The PDK used here is ASAP7 with modified .lib files: the timing, capacitance and power values were changed, while the .lef, .gds and wire RC files are unchanged. All results below are for the modified .lib, and differ from what the original PDK gives.

===== src/rtl/fir_xifu_wb.sv =====
// fir_xifu_wb -- writeback stage of the FIR XIFU.
//
// Holds LDTAP / LDSAM / STSAM ops handed over by EX in an in-order buffer
// until the XIF commit and the memory result have both arrived. Each op then
// returns its post-incremented address to the core's rd through the XIF
// result handshake. When the op retires, load data is routed into the tap
// register file (LDTAP) or pushed into the sample delay line (LDSAM).
//
// Ports
//   clk_i, rst_i                    clock, synchronous active-high reset
//   ex_valid_i / ex_ready_o         op hand-over from EX (id, op, rd, next_addr)
//   commit_valid_i/_id_i/_kill_i    XIF commit or kill of an in-flight id
//   mem_result_valid_i/_id_i/_rdata_i  XIF memory result for an in-flight id
//   result_valid_o / result_ready_i writeback to the core (id, rd, data)
//   tap_we_o, tap_idx_o, tap_data_o one-cycle tap register write
//   sample_we_o, sample_data_o      one-cycle sample delay-line push
//   err_o                           sticky memory-result protocol error
module fir_xifu_wb #(
    parameter int DEPTH = 4,
    parameter int ID_W  = 4,
    parameter int NTAPS = 8
) (
    input  logic                     clk_i,
    input  logic                     rst_i,
    input  logic                     ex_valid_i,
    output logic                     ex_ready_o,
    input  logic [ID_W-1:0]          ex_id_i,
    input  logic [1:0]               ex_op_i,
    input  logic [4:0]               ex_rd_i,
    input  logic [31:0]              ex_next_addr_i,
    input  logic                     commit_valid_i,
    input  logic [ID_W-1:0]          commit_id_i,
    input  logic                     commit_kill_i,
    input  logic                     mem_result_valid_i,
    input  logic [ID_W-1:0]          mem_result_id_i,
    input  logic [31:0]              mem_result_rdata_i,
    output logic                     result_valid_o,
    input  logic                     result_ready_i,
    output logic [ID_W-1:0]          result_id_o,
    output logic [4:0]               result_rd_o,
    output logic [31:0]              result_data_o,
    output logic                     tap_we_o,
    output logic [$clog2(NTAPS)-1:0] tap_idx_o,
    output logic [31:0]              tap_data_o,
    output logic                     sample_we_o,
    output logic [31:0]              sample_data_o,
    output logic                     err_o
);

    localparam int PW = $clog2(DEPTH);
    localparam int TW = $clog2(NTAPS);

    localparam logic [1:0] OP_LDTAP = 2'b00;
    localparam logic [1:0] OP_LDSAM = 2'b01;
    localparam logic [1:0] OP_RSVD  = 2'b11;

    // Per-entry storage
    logic [DEPTH-1:0] ent_valid;
    logic [DEPTH-1:0] ent_committed;
    logic [DEPTH-1:0] ent_killed;
    logic [DEPTH-1:0] ent_mem_done;
    logic [ID_W-1:0]  ent_id        [DEPTH];
    logic [1:0]       ent_op        [DEPTH];
    logic [4:0]       ent_rd        [DEPTH];
    logic [31:0]      ent_next_addr [DEPTH];
    logic [31:0]      ent_rdata     [DEPTH];

    logic [PW-1:0] rd_ptr_q;
    logic [PW-1:0] wr_ptr_q;
    logic [PW:0]   count_q;
    logic [PW:0]   count_next;
    logic          ready_q;
    logic [TW-1:0] tap_idx_q;
    logic          err_q;

    logic             push;
    logic             pop;
    logic             head_live;
    logic             kill_pop;
    logic             handshake;
    logic             mem_err;
    logic [DEPTH-1:0] push_sel;
    logic [DEPTH-1:0] slot_live;
    logic [DEPTH-1:0] commit_hit;
    logic [DEPTH-1:0] mem_hit;
    logic [DEPTH-1:0] mem_dup;
    logic [ID_W-1:0]  slot_id [DEPTH];

    assign push = ex_valid_i & ready_q;

    // A slot being written this cycle already takes part in id matching, so a
    // commit (or memory result) arriving together with the push is not lost.
    always_comb begin
        for (int i = 0; i < DEPTH; i++) begin
            push_sel[i]   = push & (wr_ptr_q == PW'(i));
            slot_live[i]  = ent_valid[i] | push_sel[i];
            slot_id[i]    = push_sel[i] ? ex_id_i : ent_id[i];
            commit_hit[i] = commit_valid_i & slot_live[i] & (slot_id[i] == commit_id_i);
            mem_hit[i]    = mem_result_valid_i & slot_live[i] & (slot_id[i] == mem_result_id_i);
            // Stale mem_done of a freshly pushed slot must not count as a duplicate.
            mem_dup[i]    = mem_hit[i] & ent_mem_done[i] & ~push_sel[i];
        end
    end

    assign mem_err = mem_result_valid_i & (~(|mem_hit) | (|mem_dup));

    // Head retirement; gated by rst_i so nothing escapes during a reset cycle.
    assign head_live      = ent_valid[rd_ptr_q] & ~rst_i;
    assign kill_pop       = head_live & ent_killed[rd_ptr_q];
    assign result_valid_o = head_live & ~ent_killed[rd_ptr_q]
                          & ent_committed[rd_ptr_q] & ent_mem_done[rd_ptr_q];
    assign handshake      = result_valid_o & result_ready_i;
    assign pop            = kill_pop | handshake;

    assign result_id_o   = result_valid_o ? ent_id[rd_ptr_q]        : '0;
    assign result_rd_o   = result_valid_o ? ent_rd[rd_ptr_q]        : '0;
    assign result_data_o = result_valid_o ? ent_next_addr[rd_ptr_q] : '0;

    assign tap_we_o      = handshake & (ent_op[rd_ptr_q] == OP_LDTAP);
    assign tap_idx_o     = tap_we_o ? tap_idx_q : '0;
    assign tap_data_o    = tap_we_o ? ent_rdata[rd_ptr_q] : '0;
    assign sample_we_o   = handshake & (ent_op[rd_ptr_q] == OP_LDSAM);
    assign sample_data_o = sample_we_o ? ent_rdata[rd_ptr_q] : '0;

    assign ex_ready_o = ready_q;
    assign err_o      = err_q;

    always_comb begin
        count_next = count_q;
        case ({push, pop})
            2'b10:   count_next = count_q + (PW+1)'(1);
            2'b01:   count_next = count_q - (PW+1)'(1);
            default: count_next = count_q;
        endcase
    end

    always_ff @(posedge clk_i) begin
        if (rst_i) begin
            rd_ptr_q      <= '0;
            wr_ptr_q      <= '0;
            count_q       <= '0;
            ready_q       <= 1'b1;
            tap_idx_q     <= '0;
            err_q         <= 1'b0;
            ent_valid     <= '0;
            ent_committed <= '0;
            ent_killed    <= '0;
            ent_mem_done  <= '0;
            for (int i = 0; i < DEPTH; i++) begin
                ent_id[i]        <= '0;
                ent_op[i]        <= '0;
                ent_rd[i]        <= '0;
                ent_next_addr[i] <= '0;
                ent_rdata[i]     <= '0;
            end
        end else begin
            if (push) wr_ptr_q <= wr_ptr_q + PW'(1);
            if (pop)  rd_ptr_q <= rd_ptr_q + PW'(1);
            count_q <= count_next;
            // Ready is a flop of the post-update occupancy: a pop does not
            // open the buffer for a same-cycle push.
            ready_q <= (count_next < (PW+1)'(DEPTH));
            if (tap_we_o) begin
                tap_idx_q <= (tap_idx_q == TW'(NTAPS-1)) ? '0 : tap_idx_q + TW'(1);
            end
            err_q <= err_q | mem_err;

            for (int i = 0; i < DEPTH; i++) begin
                if (pop && (rd_ptr_q == PW'(i))) begin
                    ent_valid[i] <= 1'b0;
                end
                if (push_sel[i]) begin
                    ent_valid[i]     <= 1'b1;
                    ent_id[i]        <= ex_id_i;
                    ent_op[i]        <= ex_op_i;
                    ent_rd[i]        <= ex_rd_i;
                    ent_next_addr[i] <= ex_next_addr_i;
                    ent_rdata[i]     <= '0;
                    ent_committed[i] <= 1'b0;
                    ent_killed[i]    <= (ex_op_i == OP_RSVD);
                    ent_mem_done[i]  <= 1'b0;
                end
                // Flag updates come after the push defaults so they win.
                if (commit_hit[i]) begin
                    if (commit_kill_i) ent_killed[i]    <= 1'b1;
                    else               ent_committed[i] <= 1'b1;
                end
                // A duplicate result flags an error but never disturbs data
                // that may already be presented on the result port.
                if (mem_hit[i] && !mem_dup[i]) begin
                    ent_mem_done[i] <= 1'b1;
                    ent_rdata[i]    <= mem_result_rdata_i;
                end
            end
        end
    end

endmodule


===== config.mk =====
export PLATFORM = asap7
export DESIGN_NAME = fir_xifu_wb
export DESIGN_NICKNAME = d
export VERILOG_FILES = /design/src/rtl/fir_xifu_wb.sv
export SDC_FILE = /design/constraint.sdc
export NUM_CORES = 1
export LEC_CHECK = 0
export ABC_AREA = 1
export BC_NLDM_LIB_FILES = /design/modified/asap7sc7p5t_AO_RVT_FF_nldm_211120.lib /design/modified/asap7sc7p5t_INVBUF_RVT_FF_nldm_220122.lib /design/modified/asap7sc7p5t_OA_RVT_FF_nldm_211120.lib /design/modified/asap7sc7p5t_SIMPLE_RVT_FF_nldm_211120.lib /design/modified/asap7sc7p5t_SEQ_RVT_FF_nldm_220123.lib
export CAP_MARGIN = 20
export CORE_ASPECT_RATIO = 0.5
export CORE_MARGIN = 1
export CORE_UTILIZATION = 40
export CORNER = BC
export CTS_CLUSTER_DIAMETER = 30
export CTS_CLUSTER_SIZE = 30
export DETAILED_ROUTE_END_ITERATION = 8
export DONT_BUFFER_PORTS = 1
export GPL_TIMING_DRIVEN = 0
export PLACE_DENSITY_LB_ADDON = 0.08
export REMOVE_ABC_BUFFERS = 1
export SYNTH_ARGS = -nofsm -noshare
export SYNTH_HDL_FRONTEND = slang
export SYNTH_SLANG_ARGS = --single-unit

===== constraint.sdc =====
# times in ps, capacitances in fF
create_clock -name clk_i -period 465 [get_ports clk_i]
set_clock_uncertainty 20 [all_clocks]
set_input_delay 69.75 -clock clk_i [delete_from_list [all_inputs] [get_ports clk_i]]
set_output_delay 69.75 -clock clk_i [all_outputs]
set_load 10 [all_outputs]

===== asap7_excerpts/config.mk =====
# From asap7/config.mk (excerpt)
# A value set with ?= is a default, which the design's own settings replace.
export DONT_USE_CELLS          = *x1p*_ASAP7* *xp*_ASAP7*
export DONT_USE_CELLS          += SDF* ICG*
export IO_PLACER_H             ?= M4
export IO_PLACER_V             ?= M5
export PLACE_DENSITY ?= 0.60
export MIN_ROUTING_LAYER       ?= M2
export MIN_CLK_ROUTING_LAYER   ?= M4
export MAX_ROUTING_LAYER       ?= M7

===== asap7_excerpts/tech.lef =====
# From asap7/lef/asap7_tech_1x_201209.lef (excerpt)
LAYER M1
  TYPE ROUTING ;
  DIRECTION VERTICAL ;
  PITCH 0.036 ;
  WIDTH 0.018 ;
END M1
LAYER M2
  TYPE ROUTING ;
  DIRECTION HORIZONTAL ;
  WIDTH 0.018 ;
  PITCH 0.045 0.036 ;
END M2
LAYER M3
  TYPE ROUTING ;
  DIRECTION VERTICAL ;
  PITCH 0.036 ;
  WIDTH 0.018 ;
END M3
LAYER M4
  TYPE ROUTING ;
  DIRECTION HORIZONTAL ;
  PITCH 0.048 ;
  WIDTH 0.024 ;
END M4
LAYER M5
  TYPE ROUTING ;
  DIRECTION VERTICAL ;
  PITCH 0.048 ;
  WIDTH 0.024 ;
END M5
LAYER M6
  TYPE ROUTING ;
  DIRECTION HORIZONTAL ;
  PITCH 0.064 ;
  WIDTH 0.032 ;
END M6
LAYER M7
  TYPE ROUTING ;
  DIRECTION VERTICAL ;
  PITCH 0.064 ;
  WIDTH 0.032 ;
  TYPE ROUTING ;
  DIRECTION VERTICAL ;
END M7
# From asap7/lef/asap7sc7p5t_28_R_1x_220121a.lef (excerpt)
SITE asap7sc7p5t
  CLASS CORE ;
  SIZE 0.054 BY 0.270 ;
END asap7sc7p5t

===== asap7_excerpts/setRC.tcl =====
# From asap7/setRC.tcl (excerpt)
# Resistance in kohm and capacitance in fF, per um of wire. Final timing uses extracted values instead.
set_layer_rc -layer M2 -resistance 4.62311E-02 -capacitance 1.84542E-01
set_layer_rc -layer M3 -resistance 3.63251E-02 -capacitance 1.53955E-01
set_layer_rc -layer M4 -resistance 2.03083E-02 -capacitance 1.89434E-01
set_layer_rc -layer M5 -resistance 1.93005E-02 -capacitance 1.71593E-01
set_layer_rc -layer M6 -resistance 1.18619E-02 -capacitance 1.76146E-01
set_layer_rc -layer M7 -resistance 1.25311E-02 -capacitance 1.47030E-01
set_wire_rc -signal -resistance 3.23151E-02 -capacitance 1.73323E-01
set_wire_rc -clock -resistance 5.13971E-02 -capacitance 1.44549E-01

===== asap7_excerpts/modified/cells.lib =====
/* Modified .lib (not the original ASAP7 values) */
/* An excerpt, not the whole library; the values are the modified ones that the flow read. It holds,
   for a selection of cell families, the type with the most total area after synthesis of run 1.
   Some cells of the worst setup path after layout of run 1 are included. Some of that path's arcs
   have their delay table, with only the index points near the path's slews and loads. The other
   tables are samples, cut to their first index points. Units and nominal conditions, the same in
   each file, are given once. Other cells, attributes and tables are omitted. */
/* /design/modified/asap7sc7p5t_AO_RVT_FF_nldm_211120.lib (modified) */
library (asap7sc7p5t_AO_RVT_FF_nldm_211120) {
  delay_model : table_lookup;
  capacitive_load_unit (1,ff);
  leakage_power_unit : "1pW";
  time_unit : "1ps";
  voltage_unit : "1V";
  input_threshold_pct_fall : 50;
  input_threshold_pct_rise : 50;
  nom_voltage : 0.77;
  output_threshold_pct_fall : 50;
  output_threshold_pct_rise : 50;
  slew_lower_threshold_pct_fall : 10;
  slew_lower_threshold_pct_rise : 10;
  slew_upper_threshold_pct_fall : 90;
  slew_upper_threshold_pct_rise : 90;
  lu_table_template (delay_template_7x7_x1) {
    variable_1 : input_net_transition;
    variable_2 : total_output_net_capacitance;
  }
  power_lut_template (power_template_7x7_x1) {
    variable_1 : input_transition_time;
    variable_2 : total_output_net_capacitance;
  }
  cell (AO21x1_ASAP7_75t_R) {
    area : 0.08748;
    leakage_power () {
      value : 147.627;
    }
    pin (Y) {
      direction : output;
      function : "(A1 * A2) + (B)";
      timing () {
        related_pin : "A2";
        timing_sense : positive_unate;
        timing_type : combinational;
        cell_fall (delay_template_7x7_x1) {
          index_1 ("10, 20, 40");
          index_2 ("0.72, 1.44");
          values ( \
            "11.9158, 13.6457", \
            "13.9927, 15.7468", \
            "16.9362, 18.7406" \
          );
        }
      }
      internal_power () {
        related_pin : "B";
        when : "(!A1 * !A2)";
        rise_power (power_template_7x7_x1) {
          index_1 ("5, 10, 20");
          index_2 ("0.72, 1.44");
          values ( \
            "0.166914, 0.174767", \
            "0.1589, 0.165361", \
            "0.154207, 0.160064" \
          );
        }
      }
    }
    pin (A1) {
      direction : input;
      capacitance : 0.607608;
    }
    pin (A2) {
      direction : input;
      capacitance : 0.62149;
    }
    pin (B) {
      direction : input;
      capacitance : 0.621774;
    }
  }
}
/* /design/modified/asap7sc7p5t_INVBUF_RVT_FF_nldm_220122.lib (modified) */
library (asap7sc7p5t_INVBUF_RVT_FF_nldm_211120) {
  lu_table_template (delay_template_7x7_x1) {
    variable_1 : input_net_transition;
    variable_2 : total_output_net_capacitance;
  }
  cell (BUFx12f_ASAP7_75t_R) {
    area : 0.26244;
    pin (Y) {
      direction : output;
      function : "A";
      timing () {
        related_pin : "A";
        timing_sense : positive_unate;
        timing_type : combinational;
        cell_fall (delay_template_7x7_x1) {
          index_1 ("10, 20, 40, 80");
          index_2 ("5.76, 11.52, 23.04");
          values ( \
            "18.9811, 21.3761, 25.3994", \
            "23.1046, 25.5182, 29.5653", \
            "29.0773, 31.6145, 35.7956", \
            "37.4924, 40.1755, 44.5901" \
          );
        }
      }
    }
    pin (A) {
      direction : input;
      capacitance : 2.0814;
    }
  }
  cell (BUFx2_ASAP7_75t_R) {
    area : 0.0729;
    leakage_power () {
      value : 118.291;
    }
    pin (Y) {
      direction : output;
      function : "A";
    }
    pin (A) {
      direction : input;
      capacitance : 0.461634;
    }
  }
  cell (INVx11_ASAP7_75t_R) {
    area : 0.18954;
    pin (Y) {
      direction : output;
      function : "!A";
      timing () {
        related_pin : "A";
        timing_sense : negative_unate;
        timing_type : combinational;
        cell_fall (delay_template_7x7_x1) {
          index_1 ("40, 80, 160");
          index_2 ("5.76, 11.52");
          values ( \
            "8.73974, 11.8811", \
            "10.584, 14.751", \
            "12.4316, 17.9769" \
          );
        }
      }
    }
    pin (A) {
      direction : input;
      capacitance : 6.33053;
    }
  }
  cell (INVx1_ASAP7_75t_R) {
    area : 0.04374;
    leakage_power () {
      value : 75.0173;
    }
    pin (Y) {
      direction : output;
      function : "!A";
    }
    pin (A) {
      direction : input;
      capacitance : 0.615344;
    }
  }
}
/* /design/modified/asap7sc7p5t_OA_RVT_FF_nldm_211120.lib (modified) */
library (asap7sc7p5t_OA_RVT_FF_nldm_211120) {
  lu_table_template (delay_template_7x7_x1) {
    variable_1 : input_net_transition;
    variable_2 : total_output_net_capacitance;
  }
  power_lut_template (power_template_7x7_x1) {
    variable_1 : input_transition_time;
    variable_2 : total_output_net_capacitance;
  }
  cell (OAI22x1_ASAP7_75t_R) {
    area : 0.1458;
    leakage_power () {
      value : 304.998;
    }
    pin (Y) {
      direction : output;
      function : "(!A1 * !A2) + (!B1 * !B2)";
      timing () {
        related_pin : "A1";
        timing_sense : negative_unate;
        timing_type : combinational;
        cell_rise (delay_template_7x7_x1) {
          index_1 ("5, 10");
          index_2 ("0.72, 1.44");
          values ( \
            "6.30249, 7.98654", \
            "7.23322, 8.91233" \
          );
        }
      }
      internal_power () {
        related_pin : "B2";
        when : "(!A1 * A2 * !B1)";
        rise_power (power_template_7x7_x1) {
          index_1 ("5, 10");
          index_2 ("0.72, 1.44, 2.88");
          values ( \
            "0.720852, 0.722765, 0.727358", \
            "0.708499, 0.70909, 0.717158" \
          );
        }
      }
    }
    pin (A1) {
      direction : input;
      capacitance : 0.850324;
    }
    pin (A2) {
      direction : input;
      capacitance : 0.947985;
    }
    pin (B1) {
      direction : input;
      capacitance : 0.784117;
    }
    pin (B2) {
      direction : input;
      capacitance : 0.886975;
    }
  }
}
/* /design/modified/asap7sc7p5t_SIMPLE_RVT_FF_nldm_211120.lib (modified) */
library (asap7sc7p5t_SIMPLE_RVT_FF_nldm_250407) {
  lu_table_template (delay_template_7x7) {
    variable_1 : input_net_transition;
    variable_2 : total_output_net_capacitance;
  }
  cell (AND2x2_ASAP7_75t_R) {
    area : 0.08748;
    cell_leakage_power : 124.29;
    leakage_power () {
      value : 124.29;
    }
    pin (Y) {
      direction : output;
      function : "(A * B)";
      timing () {
        related_pin : "A";
        timing_sense : positive_unate;
        timing_type : combinational;
        cell_rise (delay_template_7x7) {
          index_1 ("5, 10, 20");
          index_2 ("1.44, 2.88, 5.76");
          values ( \
            "21.8431, 25.5833, 32.0351", \
            "23.3011, 27.0377, 33.481", \
            "25.9031, 29.6595, 36.1219" \
          );
        }
      }
    }
    pin (A) {
      direction : input;
      capacitance : 0.554216;
    }
    pin (B) {
      direction : input;
      capacitance : 0.565471;
    }
  }
  cell (NAND2x1_ASAP7_75t_R) {
    area : 0.08748;
    cell_leakage_power : 151.887;
    leakage_power () {
      value : 151.887;
    }
    pin (Y) {
      direction : output;
      function : "(!A) + (!B)";
      timing () {
        related_pin : "B";
        timing_sense : negative_unate;
        timing_type : combinational;
        cell_rise (delay_template_7x7) {
          index_1 ("5, 10");
          index_2 ("2.88, 5.76");
          values ( \
            "10.0673, 16.3693", \
            "11.39, 17.7362" \
          );
        }
      }
    }
    pin (A) {
      direction : input;
      capacitance : 1.07898;
    }
    pin (B) {
      direction : input;
      capacitance : 1.08055;
    }
  }
  cell (NOR2x1_ASAP7_75t_R) {
    area : 0.08748;
    cell_leakage_power : 67.4332;
    leakage_power () {
      value : 67.4332;
    }
    pin (Y) {
      direction : output;
      function : "(!A * !B)";
    }
    pin (A) {
      direction : input;
      capacitance : 1.05676;
    }
    pin (B) {
      direction : input;
      capacitance : 1.07106;
    }
  }
  cell (NOR2x2_ASAP7_75t_R) {
    area : 0.1458;
    pin (Y) {
      direction : output;
      function : "(!A * !B)";
      timing () {
        related_pin : "B";
        timing_sense : negative_unate;
        timing_type : combinational;
        cell_rise (delay_template_7x7) {
          index_1 ("10, 20, 40, 80");
          index_2 ("5.76, 11.52, 23.04, 46.08");
          values ( \
            "17.4253, 27.1774, 46.5048, 85.0453", \
            "21.502, 31.304, 50.6672, 89.2384", \
            "27.482, 39.4064, 59.0695, 97.5009", \
            "35.3841, 51.0814, 75.178, 114.539" \
          );
        }
      }
    }
    pin (A) {
      direction : input;
      capacitance : 2.04506;
    }
    pin (B) {
      direction : input;
      capacitance : 2.15978;
    }
  }
  cell (OR3x1_ASAP7_75t_R) {
    area : 0.08748;
    cell_leakage_power : 94.6487;
    leakage_power () {
      value : 94.6487;
    }
    pin (Y) {
      direction : output;
      function : "(A) + (B) + (C)";
      timing () {
        related_pin : "A";
        timing_sense : positive_unate;
        timing_type : combinational;
        cell_rise (delay_template_7x7) {
          index_1 ("5, 10");
          index_2 ("0.72, 1.44");
          values ( \
            "13.4805, 16.2892", \
            "15.3795, 18.1918" \
          );
        }
      }
    }
    pin (A) {
      direction : input;
      capacitance : 0.614473;
    }
    pin (B) {
      direction : input;
      capacitance : 0.576396;
    }
    pin (C) {
      direction : input;
      capacitance : 0.607492;
    }
  }
  cell (XOR2x2_ASAP7_75t_R) {
    area : 0.16038;
    cell_leakage_power : 356.447;
    leakage_power () {
      value : 356.447;
    }
    pin (Y) {
      direction : output;
      function : "(A * !B) + (!A * B)";
      timing () {
        related_pin : "A";
        timing_sense : non_unate;
        timing_type : combinational;
        cell_rise (delay_template_7x7) {
          index_1 ("5, 10");
          index_2 ("1.44, 2.88");
          values ( \
            "26.2874, 29.2294", \
            "27.9572, 30.9039" \
          );
        }
      }
    }
    pin (A) {
      direction : input;
      capacitance : 0.896243;
    }
    pin (B) {
      direction : input;
      capacitance : 0.973566;
    }
  }
}
/* /design/modified/asap7sc7p5t_SEQ_RVT_FF_nldm_220123.lib (modified) */
library (asap7sc7p5t_SEQ_RVT_FF_nldm_220123) {
  lu_table_template (delay_template_7x7) {
    variable_1 : input_net_transition;
    variable_2 : total_output_net_capacitance;
  }
  power_lut_template (passive_power_template_7x1) {
    variable_1 : input_transition_time;
  }
  cell (DFFHQNx1_ASAP7_75t_R) {
    area : 0.2916;
    leakage_power () {
      value : 345.098;
    }
    pin (QN) {
      direction : output;
      function : "IQN";
    }
    pin (CLK) {
      direction : input;
      capacitance : 0.360187;
      internal_power () {
        when : "(!D * !QN)";
        fall_power (passive_power_template_7x1) {
          index_1 ("5, 10, 20");
          values ( \
            "0.897824, 0.890577, 0.884126" \
          );
        }
      }
    }
    pin (D) {
      direction : input;
      capacitance : 0.428731;
    }
    ff (IQN,IQNN) {
      clocked_on : "CLK";
      next_state : "!D";
    }
  }
  cell (DFFHQNx3_ASAP7_75t_R) {
    area : 0.32076;
    pin (QN) {
      direction : output;
      function : "IQN";
      timing () {
        related_pin : "CLK";
        timing_sense : non_unate;
        timing_type : rising_edge;
        cell_fall (delay_template_7x7) {
          index_1 ("5, 10, 20, 40");
          index_2 ("2.88, 5.76, 11.52, 23.04");
          values ( \
            "51.1567, 56.7083, 65.3911, 78.4975", \
            "52.7712, 58.3215, 67.0062, 80.1119", \
            "55.6288, 61.1804, 69.8665, 82.9533", \
            "59.7294, 65.2748, 73.9623, 87.0608" \
          );
        }
      }
    }
    pin (CLK) {
      direction : input;
      capacitance : 0.3603;
    }
    pin (D) {
      direction : input;
      capacitance : 0.428932;
    }
    ff (IQN,IQNN) {
      clocked_on : "CLK";
      next_state : "!D";
    }
  }
}

The following results are with the modified .lib, not the original.
# Word-level counts from Yosys, hierarchy flattened
# Memories as Yosys holds them, arrays and structs flattened. A register that Yosys moved wholly into a read port is not among the register bits.
# Index checks and enable logic that the tools add are counted.
totals:
  regBits: 28
  ramBits: 300
  input_bits: 90
  output_inout_bits: 113
  word_cells: 268
  memories: 5
mem_list:
  columns: ["memory", "depth", "width", "rd", "rd_clocked_by_memory_dff", "wr", "line_no", "rtl"]
  rows:
  - ["ent_next_addr", 4, 32, 1, 1, 4, "65", "logic [31:0] ent_next_addr [DEPTH];"]
  - ["ent_rdata", 4, 32, 1, 1, 4, "66", "logic [31:0] ent_rdata [DEPTH];"]
  - ["ent_rd", 4, 5, 1, 1, 4, "64", "logic [4:0] ent_rd [DEPTH];"]
  - ["ent_id", 4, 4, 5, 1, 4, "62", "logic [ID_W-1:0] ent_id [DEPTH];"]
  - ["ent_op", 4, 2, 1, 1, 4, "63", "logic [1:0] ent_op [DEPTH];"]
classes:
  addsub: 5
  n_lt_le_gt_ge: 2
  n_eq_ne: 19
  n_mux: 120
  bitwise_logic: 76
  reduce_logical: 25
ops:
  columns: ["op", "count"]
  rows:
  - ["$mux 32", 15]
  - ["$mux 1", 70]
  - ["$and 1x1->1", 38]
  - ["$mux 4", 9]
  - ["$eq 4x4->1", 8]
  - ["$or 1x1->1", 31]
  - ["$mux 2", 14]
  - ["$mux 5", 5]
  - ["$reduce_bool 2->1", 8]
  - ["$eq 2x2->1 const B", 6]
  - ["$bmux 1 s2", 4]
  - ["$eq 2x1->1 const B", 4]
  - ["$logic_and 1x1->1", 8]
  - ["$reduce_or 4->1", 2]
  - ["$not 1->1", 7]
  - ["$add 3x1->3 const B", 2]
  - ["$logic_not 2->1", 3]
  - ["$mux 3", 2]
  - ["$pmux 3 s2", 1]
  - ["$add 2x1->2 const B", 2]
  - ["$logic_not 1->1", 4]
  - ["$eq 3x3->1 const B", 1]
  - ["$lt 2x3->1 const B", 1]
  - ["$lt 3x3->1 const B", 1]
  - ["$sub 3x1->3 const B", 1]

# Depth between registers and ports, before layout
# Gate-level depths: netlist of run 1.
depth:
  ltp_word: 13
  mapped_depth: 16
  mapped_depth_nobuf: 15

# Worst setup path before layout of run 1
# Ideal clock, no wire load.
synth_timing:
  path_kind: "register -> output"
  startpoint: "register rd_ptr_q[0]"
  endpoint: "output port sample_data_o[11]"
  arrival_ps: 287.1
  t_required_ps: 375.2
  path_slack_ps: 88.1
  path_stages_with_launch: 13
  n_path_buf: 3
  path_cell_list: "DFFHQNx1 > BUFx4f > BUFx6f > NOR2x1 > OAI21x1 > AOI22x1 > NAND3x2 > NOR2x2 > NAND2x2 > NOR2x2 > INVx3 > BUFx4f > NOR2x1"
synth_between:
  elab_chain_len: 9
  word_cells_on_any_way: 16
  cone_classes: "9 x mux; 7 x bitwise"
synth_rtl:
  columns: ["item", "line_no", "rtl"]
  rows:
  - ["from (decl)", "68", "logic [PW-1:0] rd_ptr_q;"]
  - ["from (signal assigned)", "158", "if (pop) rd_ptr_q <= rd_ptr_q + PW'(1);"]
  - ["$bmux 1 s2 (on tied branches)", "108, 110", null]
  - ["$mux 1 (on tied branches)", "108, 110", null]
  - ["$and 1x1->1 / $not 1->1 (equally long branches)", "108, 110", null]
  - ["$and 1x1->1", "110", "assign result_valid_o = head_live & ~ent_killed[rd_ptr_q]"]
  - ["$and 1x1->1", "111", "& ent_committed[rd_ptr_q] & ent_mem_done[rd_ptr_q];"]
  - ["$and 1x1->1 *", "111", null]
  - ["$and 1x1->1 *", "112", "assign handshake = result_valid_o & result_ready_i;"]
  - ["$and 1x1->1 *", "122", "assign sample_we_o = handshake & (ent_op[rd_ptr_q] == OP_LDSAM);"]
  - ["net sample_we_o", "45", "output logic sample_we_o,"]
  - ["$mux 32 *", "123", "assign sample_data_o = sample_we_o ? ent_rdata[rd_ptr_q] : '0;"]
  - ["to (decl)", "46", "output logic [31:0] sample_data_o,"]
# Mark *: on every way through the listed nets, which the timed path passes. The rest lies on a longest branch. The select of a mux whose other input is x is not followed.

# The excerpt's cells in the synthesized netlist of run 1
synth_cells_by_type:
  columns: ["lib_cell", "count", "total_area_um2"]
  rows:
  - ["DFFHQNx1", 330, 96.228]
  - ["AO21x1", 340, 29.743]
  - ["OAI22x1", 102, 14.872]
  - ["INVx1", 259, 11.329]
  - ["NAND2x1", 129, 11.285]
  - ["BUFx2", 111, 8.092]
  - ["NOR2x1", 66, 5.774]
  - ["NOR2x2", 34, 4.957]
  - ["AND2x2", 41, 3.587]
  - ["XOR2x2", 17, 2.726]
  - ["BUFx12f", 3, 0.787]
  - ["OR3x1", 2, 0.175]
  - ["other types (19)", 376, 47.064]
  - ["all cells", 1810, 236.619]

# Slew, load and delay along the final worst setup path of run 1
# Extracted parasitics: loads include the wires, and delays are computed at the effective capacitance, not at the whole load.
layout_path_start:
  path_kind: "register -> output"
  launch_clock_arrival_ps: 85.1
layout_arcs:
  columns: ["lib_cell", "pins", "edge_in_out", "input_wire_delay_ps", "in_slew_ps", "output_load_fF", "arc_delay_ps", "t_out_ps"]
  rows:
  - ["DFFHQNx3", "CLK -> QN", "rise -> fall", 0.0, 18.3, 5.91, 60.6, 145.7]
  - ["BUFx12f", "A -> Y", "fall -> fall", 0.4, 29.6, 4.38, 25.2, 171.2]
  - ["BUFx16f", "A -> Y", "fall -> fall", 1.0, 9.5, 47.06, 22.0, 194.2]
  - ["AO21x1", "A2 -> Y", "fall -> fall", 8.4, 39.0, 1.33, 18.2, 220.9]
  - ["NAND2x1", "B -> Y", "fall -> rise", 0.2, 8.7, 3.24, 11.6, 232.6]
  - ["NAND2x2", "A -> Y", "rise -> fall", 0.5, 20.4, 4.36, 9.1, 242.3]
  - ["NOR2x2", "B -> Y", "fall -> rise", 0.4, 13.0, 25.48, 50.3, 293.0]
  - ["INVx11", "A -> Y", "rise -> fall", 1.1, 106.5, 10.71, 12.6, 306.8]
  - ["BUFx12f", "A -> Y", "fall -> fall", 6.3, 33.1, 18.81, 29.7, 342.8]
  - ["NOR2x2", "B -> Y", "fall -> rise", 6.1, 28.1, 10.28, 31.7, 380.6]
layout_capture:
  arrival_ps: 381.8
  t_required_ps: 375.2
  path_slack_ps: -6.5

The following results are with the modified .lib, not the original.
==> results of run 1 <==
[layout by cell type, fill, tap and decap left out, types with 22 or more instances in the layout]
cell,count
BUFx3,22
AO21x1,340
AND2x2,40
AO22x1,156
INVx1,255
BUFx16f,25
AOI21x1,72
NOR2x1,28
OAI21x1,54
OAI22x1,102
BUFx2,359
NAND2x1,129
DFFHQNx1,326
NOR2x2,72
[worst register-to-register path: stages (launching register included)]
cell      delay [ps]
DFFHQNx1          44
INVx3             17
NAND2x2           16
INVx3             36
NAND2x2           39
INVx3             19
NAND2x1           15
NAND2x1           12
NOR2x1            12
OAI22x1           12
AOI211x1          18
INVx2             12
NOR2x2            84
NAND2x1           25
BUFx2             25
OAI21x1            5
BUFx2             18
[what timing repair did]
item,4_1_cts,5_1_grt
endpoints found under the setup margin,127,66
endpoints found under the hold margin,322,0
hold buffers,354,0
resized for setup,90,3
gates cloned,12,1
setup buffers,31,9
pin swaps,16,14
[metrics by stage]
step	std cells	total power [mW]	setup WS, ps	hold WS [ps]	utilization, %
final	2272	2.31	-6.50	4.85	47.1
after global routing	2272	2.36	-20.1	1.48	47.1
after CTS	2261	2.32	-15.6	0.440	46.9
after detailed placement	1844	1.65	-148	13.0	40.1
after global placement	1826	1.63	-1210	12.7	39.2
after floorplan	1668	1.60	-664	12.0	-
[cell type report]
cell class | instances | area, um^2
fillers | 2945 | 309
flip-flops and latches | 330 | 96.3
clock buffers | 20 | 4.74
repair buffers | 420 | 38.1
inverters | 269 | 12.5
well taps | 158 | 4.61
repair inverters | 4 | 0.467
multi-input cells | 1071 | 119
[cells by family (layout without fill, tap and decap cells)]
group / after synthesis / in the layout
AO/OA/AOI/OAI: 744 / 744
XOR/XNOR: 19 / 19
buffers and inverters: 411 / 713
flip-flops: 330 / 330
AND/OR/NAND/NOR: 306 / 308
[sequential cells by signal, summed over array words and instances, names as in the netlist, 8 cells and up, named ones only]
| signal | count |
|---|---|
| ent_next_addr | 128 |
| ent_rdata | 128 |
| ent_rd | 20 |
| ent_id | 16 |
| ent_op | 8 |
[metal layers]
| metal | vias up | global-route usage, % | part of all wire (%) |
|---|---|---|---|
| M1 | 6664 | - | - |
| M2 | 9906 | 26.8 | 41 |
| M3 | 1099 | 22.9 | 48 |
| M4 | 199 | 1.89 | 8.3 |
| M5 | 0 | 1.61 | 2.7 |
| M6 | 0 | 0 | 0 |
| M7 | - | 0 | 0 |
[worst paths after layout]
kind / cells after the start / endpoint / from / slack (ps)
max: 9 / tap_data_o[10] / flip-flop / -7
min: 4 / ent_next_addr[0][22]$_SDFFCE_PN0P_ / ex_next_addr_i[22] / 5
max reg2reg: 16 / ent_rdata[2][8]$_SDFFCE_PN0P_ / ex_ready_o$_SDFF_PP1_ / 24
min reg2reg: 1 / ent_rdata[3][25]$_SDFFCE_PN0P_ / ent_rdata[3][25]$_SDFFCE_PN0P_ / 13
[power by group]
group / switching [mW] / internal [mW] / total (mW) / leakage, nW
clock: 0.276 / 0.359 / 0.635 / 6.24
sequential: 0.0155 / 1.36 / 1.37 / 125
combinational: 0.143 / 0.162 / 0.305 / 208
==> flow_summary.toml, run 1 <==
[timing]
max_slew.worst_pin.slew_ps = 238
rsz0062_at_grt = "yes"
min_period_ps = 472
layout_setup_ws_ps = -6.50
final-hold-violation-count = 0
setup_viol = 18
max_freq_mhz = 2120
layout_worst_path_cycle_share_pct = 101
setup_tns_ps = -55.0
timing.slew.headroom_pct = 25.6
finalMaxSlewViolations = 0

[cts]
cts_root_buf = "BUFx8"
cts_max_level = 1
cts_inserted_buffers = 14
clock_tree_buf_depth = 3
cts.sink_count = 330
cts_tree = "built"
path_clk_slew_ps = 21
clk_latency_ps = 88

[layout]
antenna-diode-count = 0
design.final.nets = 2200
stdcell_area_um2 = 275
drive_gt1_share_pct = 29.2
syn2layout_area_growth_pct = 16.4

[routing]
routed_via_density = 7.86
m3_wirelength_um = 3150
drt_first_iter_violations = 276
routedLengthm2_um = 2650
m4_routed_length_um = 537
post-route-drc-count = 0
vias = 17868
antenna_violating_nets_post_route = 0
drt-wirelength-per-cell_um = 2.86
first_pass_iters = 4
wl_um = 6510

[worst_setup_path]
startpoint_type = "flip-flop"
crit_path_max_incr_delay_ps = 61
timing.setup.critical_path_class = "reg -> out"
crit_buf_inv = 4
largest_driver_fanout_on_the_critical_path = 53
cp.arrival_ps = 382
crit_slowest_cell = "DFFHQNx3"
kind_of_cell_adding_the_most_delay_to_the_critical_path = "simple AND/OR/NAND/NOR gates"
required_time_reported_for_the_critical_path_endpoint_ps = 375
critical_path.cell_chain = "BUFx12f -> BUFx16f -> AO21x1 -> NAND2x1 -> NAND2x2 -> NOR2x2 -> INVx11 -> BUFx12f -> NOR2x2"
critPathCaptureType = "primary output"

[synth]
yosys-top-cells-count = "340 x AO21x1, 330 x DFFHQNx1, 259 x INVx1, 156 x AO22x1, 129 x NAND2x1"
synth_top_area_share_pct = 40.7
asyncSetResetFlopFracSynth_pct = 0
yosys.area_share.simple_pct = 13.0
yosysMostFrequentCell = "AO21x1"
synthDominantAreaCellType = "DFFHQNx1"
synth_compound_gate_area_share_pct = 34.7
syn-instance-count = 1810
synth.ff_latch_count = 330
xor_xnor_share_of_the_synthesized_area_pct = 1.29
yosys_warnings = 1
portion_of_the_post_synthesis_area_used_by_sequential_elements_pct = 40.7
synth_fa_ha_area_share_pct = 0
synth_comb_area_leader = "compound AO/OA/AOI/OAI gates"
synth_area_um2 = 237
leading_register_cell_type_out_of_synthesis = "DFFHQNx1"
postSynthAreaPerCell_um2 = 0.131
ys_types = 31
post_synth_main_area_contributors = "DFFHQNx1 41%, AO21x1 13%, AO22x1 8.7%"

[placement]
gp_congestion = 0.569
dp_hpwl_um = 3560
placedInstanceArea_um2 = 234
io_buffers = 0

[floorplan]
core_area_um2 = 584
ioPinCount = 203
start_util_pct = 40.5
die_h_um = 19.2
die-area_um2 = 699
die_w_um = 36.4
core.rowCount = 63

[pwr]
power_leakage_nw = 339
power_density_nw_per_um2 = 8400
ir_worst_vdd_mv = 4.61

[hold_path]
worst_min_delay_path_category = "in -> reg"

[grt]
grtUsageTotal_pct = 11.0
grt_pass1_vias = 16764
grt_max_degree = 63
global_route_wire_length_before_repair_um = 9570
grt_overflow = 0

[run]
drv_cap = 0

[run_status]
failed_checks = "negative setup slack"
outcome = "finished with violations"
Note: power is estimated with default switching activity, not from simulation.
==> inputs of run 2 (changes only) <==
Settings changed: CORE_MARGIN 1 to 2, REMOVE_ABC_BUFFERS 1 to not set.
The following results are with the modified .lib, not the original.
==> run 2 against run 1 <==
The run still ends with negative setup slack unresolved. Fmax increased by 0.32%. Routed wire length down 1.1%. Final cell count rose by 3.0%. Clock-buffer cell count fell by 5. Setup slack improved by 1.5 ps. Global-route usage down 1.8 points. Sequential cell count did not move.
==> flow_summary.toml, run 2 (synthesis gave the netlist of run 1 again) <==
[run_status]
outcome = "finished with violations"
failed_checks = "negative setup slack"

[timing]
max_freq_mhz = 2130
min_period_ps = 470
final-hold-violation-count = 0
finalMaxSlewViolations = 0
layout_worst_path_cycle_share_pct = 101
worst_hold_slack_ps = 5.02
layout_setup_ws_ps = -5.00
max_slew.worst_pin.slew_ps = 93.6
rsz0062_at_grt = "yes"
setup_viol = 24
timing.slew.headroom_pct = 70.7

[layout]
drive_gt1_share_pct = 31.1
syn2layout_area_growth_pct = 16.5
largestRegisters = "ent_next_addr: 128 flops, ent_rdata: 128 flops, ent_rd: 20 flops"
layout.cells.most_common = "BUFx2"
most-common-layout-cells = "453 x BUFx2, 340 x AO21x1, 329 x DFFHQNx1"
antenna-diode-count = 0
n_fill_cell = 3006
final_cell_count_no_fill = 2340
stdcell_area_um2 = 276
design.final.nets = 2273

[worst_setup_path]
largest_driver_fanout_on_the_critical_path = 8
timing.setup.critical_path_class = "reg -> out"
reg2reg_slack_ps = 112
startpoint_type = "flip-flop"
rr_endpoint = "ent_rdata[2][3]$_SDFFCE_PN0P_"
r2r-start = "wr_ptr_q[1]$_SDFFE_PP0P_"
cp.arrival_ps = 380
required_time_reported_for_the_critical_path_endpoint_ps = 375
critPathCaptureType = "primary output"
worst_r2r_path_depth = 18

[pwr]
power_leakage_nw = 332
post-layout-total-power_mw = 2.29
power_density_nw_per_um2 = 8300
ir_worst_vdd_mv = 3.85

[routing]
drt_first_iter_violations = 249
antenna_violating_nets_post_route = 0
wl_um = 6440
routed_via_density = 7.53
drt-wirelength-per-cell_um = 2.75
first_pass_iters = 4
post-route-drc-count = 0
vias = 17613

[placement]
gp_congestion = 0.566
place.detailed.instances = 1968
dp_hpwl_um = 4510
io_buffers = 0
placedInstanceArea_um2 = 241

[hold_path]
worst_min_delay_path_category = "in -> reg"
holdPathEnd = "rd_ptr_q[0]$_SDFFE_PP0P_"
hold_depth = 5
worstHoldStart = "rst_i"

[floorplan]
core_area_um2 = 584
core.rowCount = 63
die-area_um2 = 814
die_h_um = 21.2
die_w_um = 38.4
ioPinCount = 203
start_util_pct = 40.5

[grt]
grtUsageTotal_pct = 9.16
global_route_wire_length_before_repair_um = 9580
grt_overflow = 0
grt_pass1_vias = 16798
grt_max_degree = 31

[synth]
post_syn_nets = 1900

[cts]
cts_root_buf = "BUFx8"
cts_max_level = 1
cts_tree = "built"
cts_inserted_buffers = 14
clock_tree_buf_depth = 3
cts.sink_count = 330
path_clk_slew_ps = 25
clk_latency_ps = 88

[run]
drv_cap = 0
==> run 2: changes by cell type in the layout (fill, tap and decap cells not counted), sizes merged <==
cell	before	now
BUF	440	513
INV	273	270
NAND3	23	21
==> run 2: cell type report <==
class	count	area [um^2]	area share (%)
well taps	158	4.61	1.67
plain buffers	140	12.7	4.62
repair inverters	1	0.0583	0.0212
multi-input cells	1069	118	42.9
clock buffers	15	4.37	1.59
repair buffers	358	27.4	9.95
inverters	269	12.1	4.39
flip-flops and latches	330	96.2	34.9
==> run 2: worst max-delay path, stage by stage (launching register included) <==
cell and delay [ps]:
DFFHQNx1 42, BUFx6f 22, INVx1 21, NAND2x1 10, AO21x1 12, AOI21x1 11, NAND3x2 13, NOR2x2 14
NAND2x2 12, NOR2x2 33, INVx5 26, BUFx12f 30, NOR2x2 27
==> run 2: layer usage <==
| metal | up-vias | wire length (um) | track usage (%) | part of all wire [%] |
|---|---|---|---|---|
| M6 | 0 | 0 | 0 | 0 |
| M2 | 9772 | 2590 | 20.5 | 40 |
| M3 | 825 | 3170 | 19.5 | 49 |
| M4 | 215 | 432 | 2.19 | 6.7 |
| M5 | 0 | 245 | 2.09 | 3.8 |
| M1 | 6801 | - | - | - |
| M7 | - | 0 | 0 | 0 |
==> run 2: report_power, final <==
group	internal, mW	switching [mW]	leakage, nW
combinational	0.158	0.145	201
clock	0.342	0.273	5.94
sequential	1.36	0.0142	124
==> run 2: worst max-delay path by stage <==
stage,from,endpoint,slack [ps],cells past startpoint
after floorplan,rd_ptr_q[0]$_SDFFE_PP0P_,sample_data_o[11],88,12
after global placement,rd_ptr_q[0]$_SDFFE_PP0P_,sample_data_o[15],45,12
after detailed placement,rd_ptr_q[0]$_SDFFE_PP0P_,sample_data_o[15],44,12
after CTS,rd_ptr_q[0]$_SDFFE_PP0P_,tap_data_o[4],-8,13
after global routing,rd_ptr_q[0]$_SDFFE_PP0P_,tap_data_o[2],-22,12
final,rd_ptr_q[0]$_SDFFE_PP0P_,tap_data_o[2],-5,12
==> run 2: repair_timing <==
| action | in CTS | in global routing |
|---|---|---|
| setup endpoints to repair | 67 | 107 |
| pin swaps | 21 | 5 |
| setup buffers | 4 | 2 |
| hold buffers | 344 | 1 |
| cloned | 8 | 0 |
| hold endpoints to repair | 315 | 1 |
| gates resized for setup | 61 | 8 |
==> run 2: per-stage QoR <==
step	setup TNS, ps	worst slack [ps]	utilization [%]
final	-54.1	-5.00	47.2
after floorplan	0	88.1	-
after global routing	-881	-22.1	47.2
after global placement	0	45.0	41.3
after CTS	-114	-7.59	47.1
after detailed placement	0	44.4	41.3
==> inputs of run 3 (changes only) <==
Settings changed: ABC_AREA 1 to not set.
The following results are with the modified .lib, not the original.
==> run 3 against run 2 <==
The run now ends clean. Cell area is 4.1% higher. Setup slack gained 5.2 ps. Final cell count up 5.7%. Hold slack worse by 0.37 ps. Die area rose by 5.5%. Routed wire length increased by 6.9%. Clock power increased by 0.7%. Non-clock buffer count up 105. Register-to-register slack worse by 44 ps. Fmax rose by 1.1%. First-iteration DRC count grew 50%. Synthesized cell count is 12% higher. Largest cell class unchanged.
==> flow_summary.toml, run 3 <==
[timing]
max_slew.worst_pin.slew_ps = 88.8
rsz0062_at_grt = "yes"
setup_tns_ps = 0
layout_worst_path_cycle_share_pct = 100
layout_setup_ws_ps = 0.175
final-hold-violation-count = 0
timing.slew.headroom_pct = 72.3
min_period_ps = 465
finalMaxSlewViolations = 0
max_freq_mhz = 2150
setup_viol = 0

[worst_setup_path]
startpoint_type = "flip-flop"
critPathCaptureType = "primary output"
timing.setup.critical_path_class = "reg -> out"
required_time_reported_for_the_critical_path_endpoint_ps = 375
largest_driver_fanout_on_the_critical_path = 7
cp.arrival_ps = 375

[synth]
synth_area_um2 = 252
leading_register_cell_type_out_of_synthesis = "DFFHQNx1"
syn-instance-count = 2021
synthDominantAreaCellType = "DFFHQNx1"
synth.ff_latch_count = 330
ys_types = 37
yosys_warnings = 1
synth_compound_gate_area_share_pct = 26.6
yosysMostFrequentCell = "DFFHQNx1"
yosys-top-cells-count = "330 x DFFHQNx1, 320 x OA211x2, 312 x BUFx2, 242 x INVx1, 238 x NAND2x1"
synth_top_area_share_pct = 38.2
postSynthAreaPerCell_um2 = 0.125
yosys.area_share.simple_pct = 18.3
portion_of_the_post_synthesis_area_used_by_sequential_elements_pct = 38.2
asyncSetResetFlopFracSynth_pct = 0
post_synth_main_area_contributors = "DFFHQNx1 38%, OA211x2 15%, BUFx2 9.0%"
post_syn_nets = 2111
synth_comb_area_leader = "compound AO/OA/AOI/OAI gates"
synth_fa_ha_area_share_pct = 0
xor_xnor_share_of_the_synthesized_area_pct = 2.81

[hold_path]
worst_min_delay_path_category = "in -> reg"

[pwr]
ir_worst_vdd_mv = 3.59
power_leakage_nw = 391
power.share.clock_pct = 25.0
switchingPower_mw = 0.459
cell_internal_pwr_mw = 2.02
p_comb_share_pct = 17.7
power_density_nw_per_um2 = 8630
post-layout-total-power_mw = 2.48
switching_share_pct = 18.5
seq_power_share_pct = 57.4

[routing]
routed_via_density = 7.59
vias = 18772
post-route-drc-count = 0
drt_first_iter_violations = 374
antenna_violating_nets_post_route = 0
drt-wirelength-per-cell_um = 2.78
wl_um = 6880
first_pass_iters = 4

[layout]
seq_area_um2 = 96.2
design.final.nets = 2402
n_fill_cell = 3391
antenna-diode-count = 0
final_core_utilization_pct = 46.2
syn2layout_area_growth_pct = 14.0
stdcell_area_um2 = 287
most-common-layout-cells = "565 x BUFx2, 329 x DFFHQNx1, 320 x OA211x2"
drive_gt1_share_pct = 54.2
largestRegisters = "ent_next_addr: 128 flops, ent_rdata: 128 flops, ent_rd: 20 flops"
area_used_by_multi_input_combinational_logic_um2 = 124
layout.cells.most_common = "BUFx2"

[cts]
path_clk_slew_ps = 20
cts_max_level = 1
clk_latency_ps = 87
cts_root_buf = "BUFx8"
cts_inserted_buffers = 14
clock_tree_buf_depth = 3
cts.sink_count = 330
cts_tree = "built"

[placement]
io_buffers = 0
placedInstanceArea_um2 = 257
gp_congestion = 0.555
place_ws_ps = 12.1
dp_hpwl_um = 4810

[floorplan]
core_area_um2 = 622
die_h_um = 21.7
die-area_um2 = 859
core.rowCount = 65
die_w_um = 39.5
start_util_pct = 40.5
ioPinCount = 203

[grt]
grtUsagem2_pct = 21.7
grt_pass1_vias = 16702
grtUsageTotal_pct = 9.22
grt_max_degree = 31
grt_overflow = 0
globalRoutem4Util_pct = 1.53
globalRoutem3Util_pct = 19.5
grt_most_used_layer = "M2"
global_route_wire_length_before_repair_um = 10000

[run_status]
outcome = "complete, no violations"

[run]
drv_cap = 0
==> run 3: changes by cell type after synthesis, moves of 49 or more <==
| cell | before | now |
|---|---|---|
| AO21x1 | 340 | 17 |
| OA211x2 | 3 | 320 |
| BUFx2 | 111 | 312 |
| NAND2x1 | 129 | 238 |
| OAI22x1 | 102 | 0 |
| OR2x2 | 1 | 79 |
| AOI21x1 | 72 | 11 |
| AO22x1 | 156 | 101 |
| NOR2x1 | 66 | 116 |
| OAI21x1 | 54 | 5 |
==> run 3: layout make-up <==
type	count	area share (%)
buffer	327	9.07
sequential	330	33.5
timing repair buffer	276	7.26
tap	163	1.66
clock buffer	15	1.52
multi-input combinational	1119	43.2
inverter	244	3.75
==> run 3: logic make-up after synthesis <==
kind of cell | after synthesis
and+or+nand+nor | 517
DFF | 330
buffers and inverters | 572
AOI/OAI and AO/OA | 558
xor gates and xnor gates | 44
==> run 3: worst paths after layout <==
path / start / end / slack, ps / cells past startpoint
worst max-delay path: flip-flop / tap_data_o[6] / 0.2 / 8
worst min-delay path: ex_next_addr_i[24] / ent_next_addr[2][24]$_SDFFCE_PN0P_ / 5 / 3
worst max register to register: ex_ready_o$_SDFF_PP1_ / ent_rdata[0][12]$_SDFFCE_PN0P_ / 68 / 9
worst min register to register: ent_valid[1]$_SDFFE_PP0P_ / ent_valid[1]$_SDFFE_PP0P_ / 22 / 2
==> run 3: power by group through the flow <==
| stage | combinational [mW] | sequential, mW | clock [mW] |
|---|---|---|---|
| 3_3_place_gp | 0.366 | 1.47 | 0 |
| 3_5_place_dp | 0.367 | 1.47 | 0 |
| 6_report | 0.438 | 1.42 | 0.619 |
| 5_1_grt | 0.454 | 1.42 | 0.657 |
| 4_1_cts | 0.436 | 1.42 | 0.629 |
| 2_1_floorplan | 0.330 | 1.47 | 0 |
==> run 3: metal layers <==
layer	up-vias	wire, um
M7	-	0
M6	0	0
M5	2	226
M4	197	362
M3	783	3370
M2	10586	2930
M1	7204	-
==> run 3: critical path: stages (launching register included) <==
cell and delay [ps]:
DFFHQNx2 51, BUFx6f 21, NAND2x1 4, OA211x2 21, OR3x1 31, OR5x1 55
BUFx6f 31, BUFx12f 30, NOR2x2 29
==> run 3: stage by stage <==
stage / hold slack, ps / std cells
floorplan: 20.3 / 2021
global placement: 21.1 / 2184
detailed placement: 21.2 / 2184
CTS: 0.387 / 2464
global route: 0.0540 / 2474
finish: 4.64 / 2474
==> run 3: repair_timing <==
| item | CTS | global route |
|---|---|---|
| pin swaps | 5 | 2 |
| setup endpoints to repair | 78 | 70 |
| setup buffers | 7 | 4 |
| hold buffers | 256 | 5 |
| cloned | 3 | 1 |
| endpoints found under the hold margin | 286 | 6 |
| resized for setup | 109 | 5 |
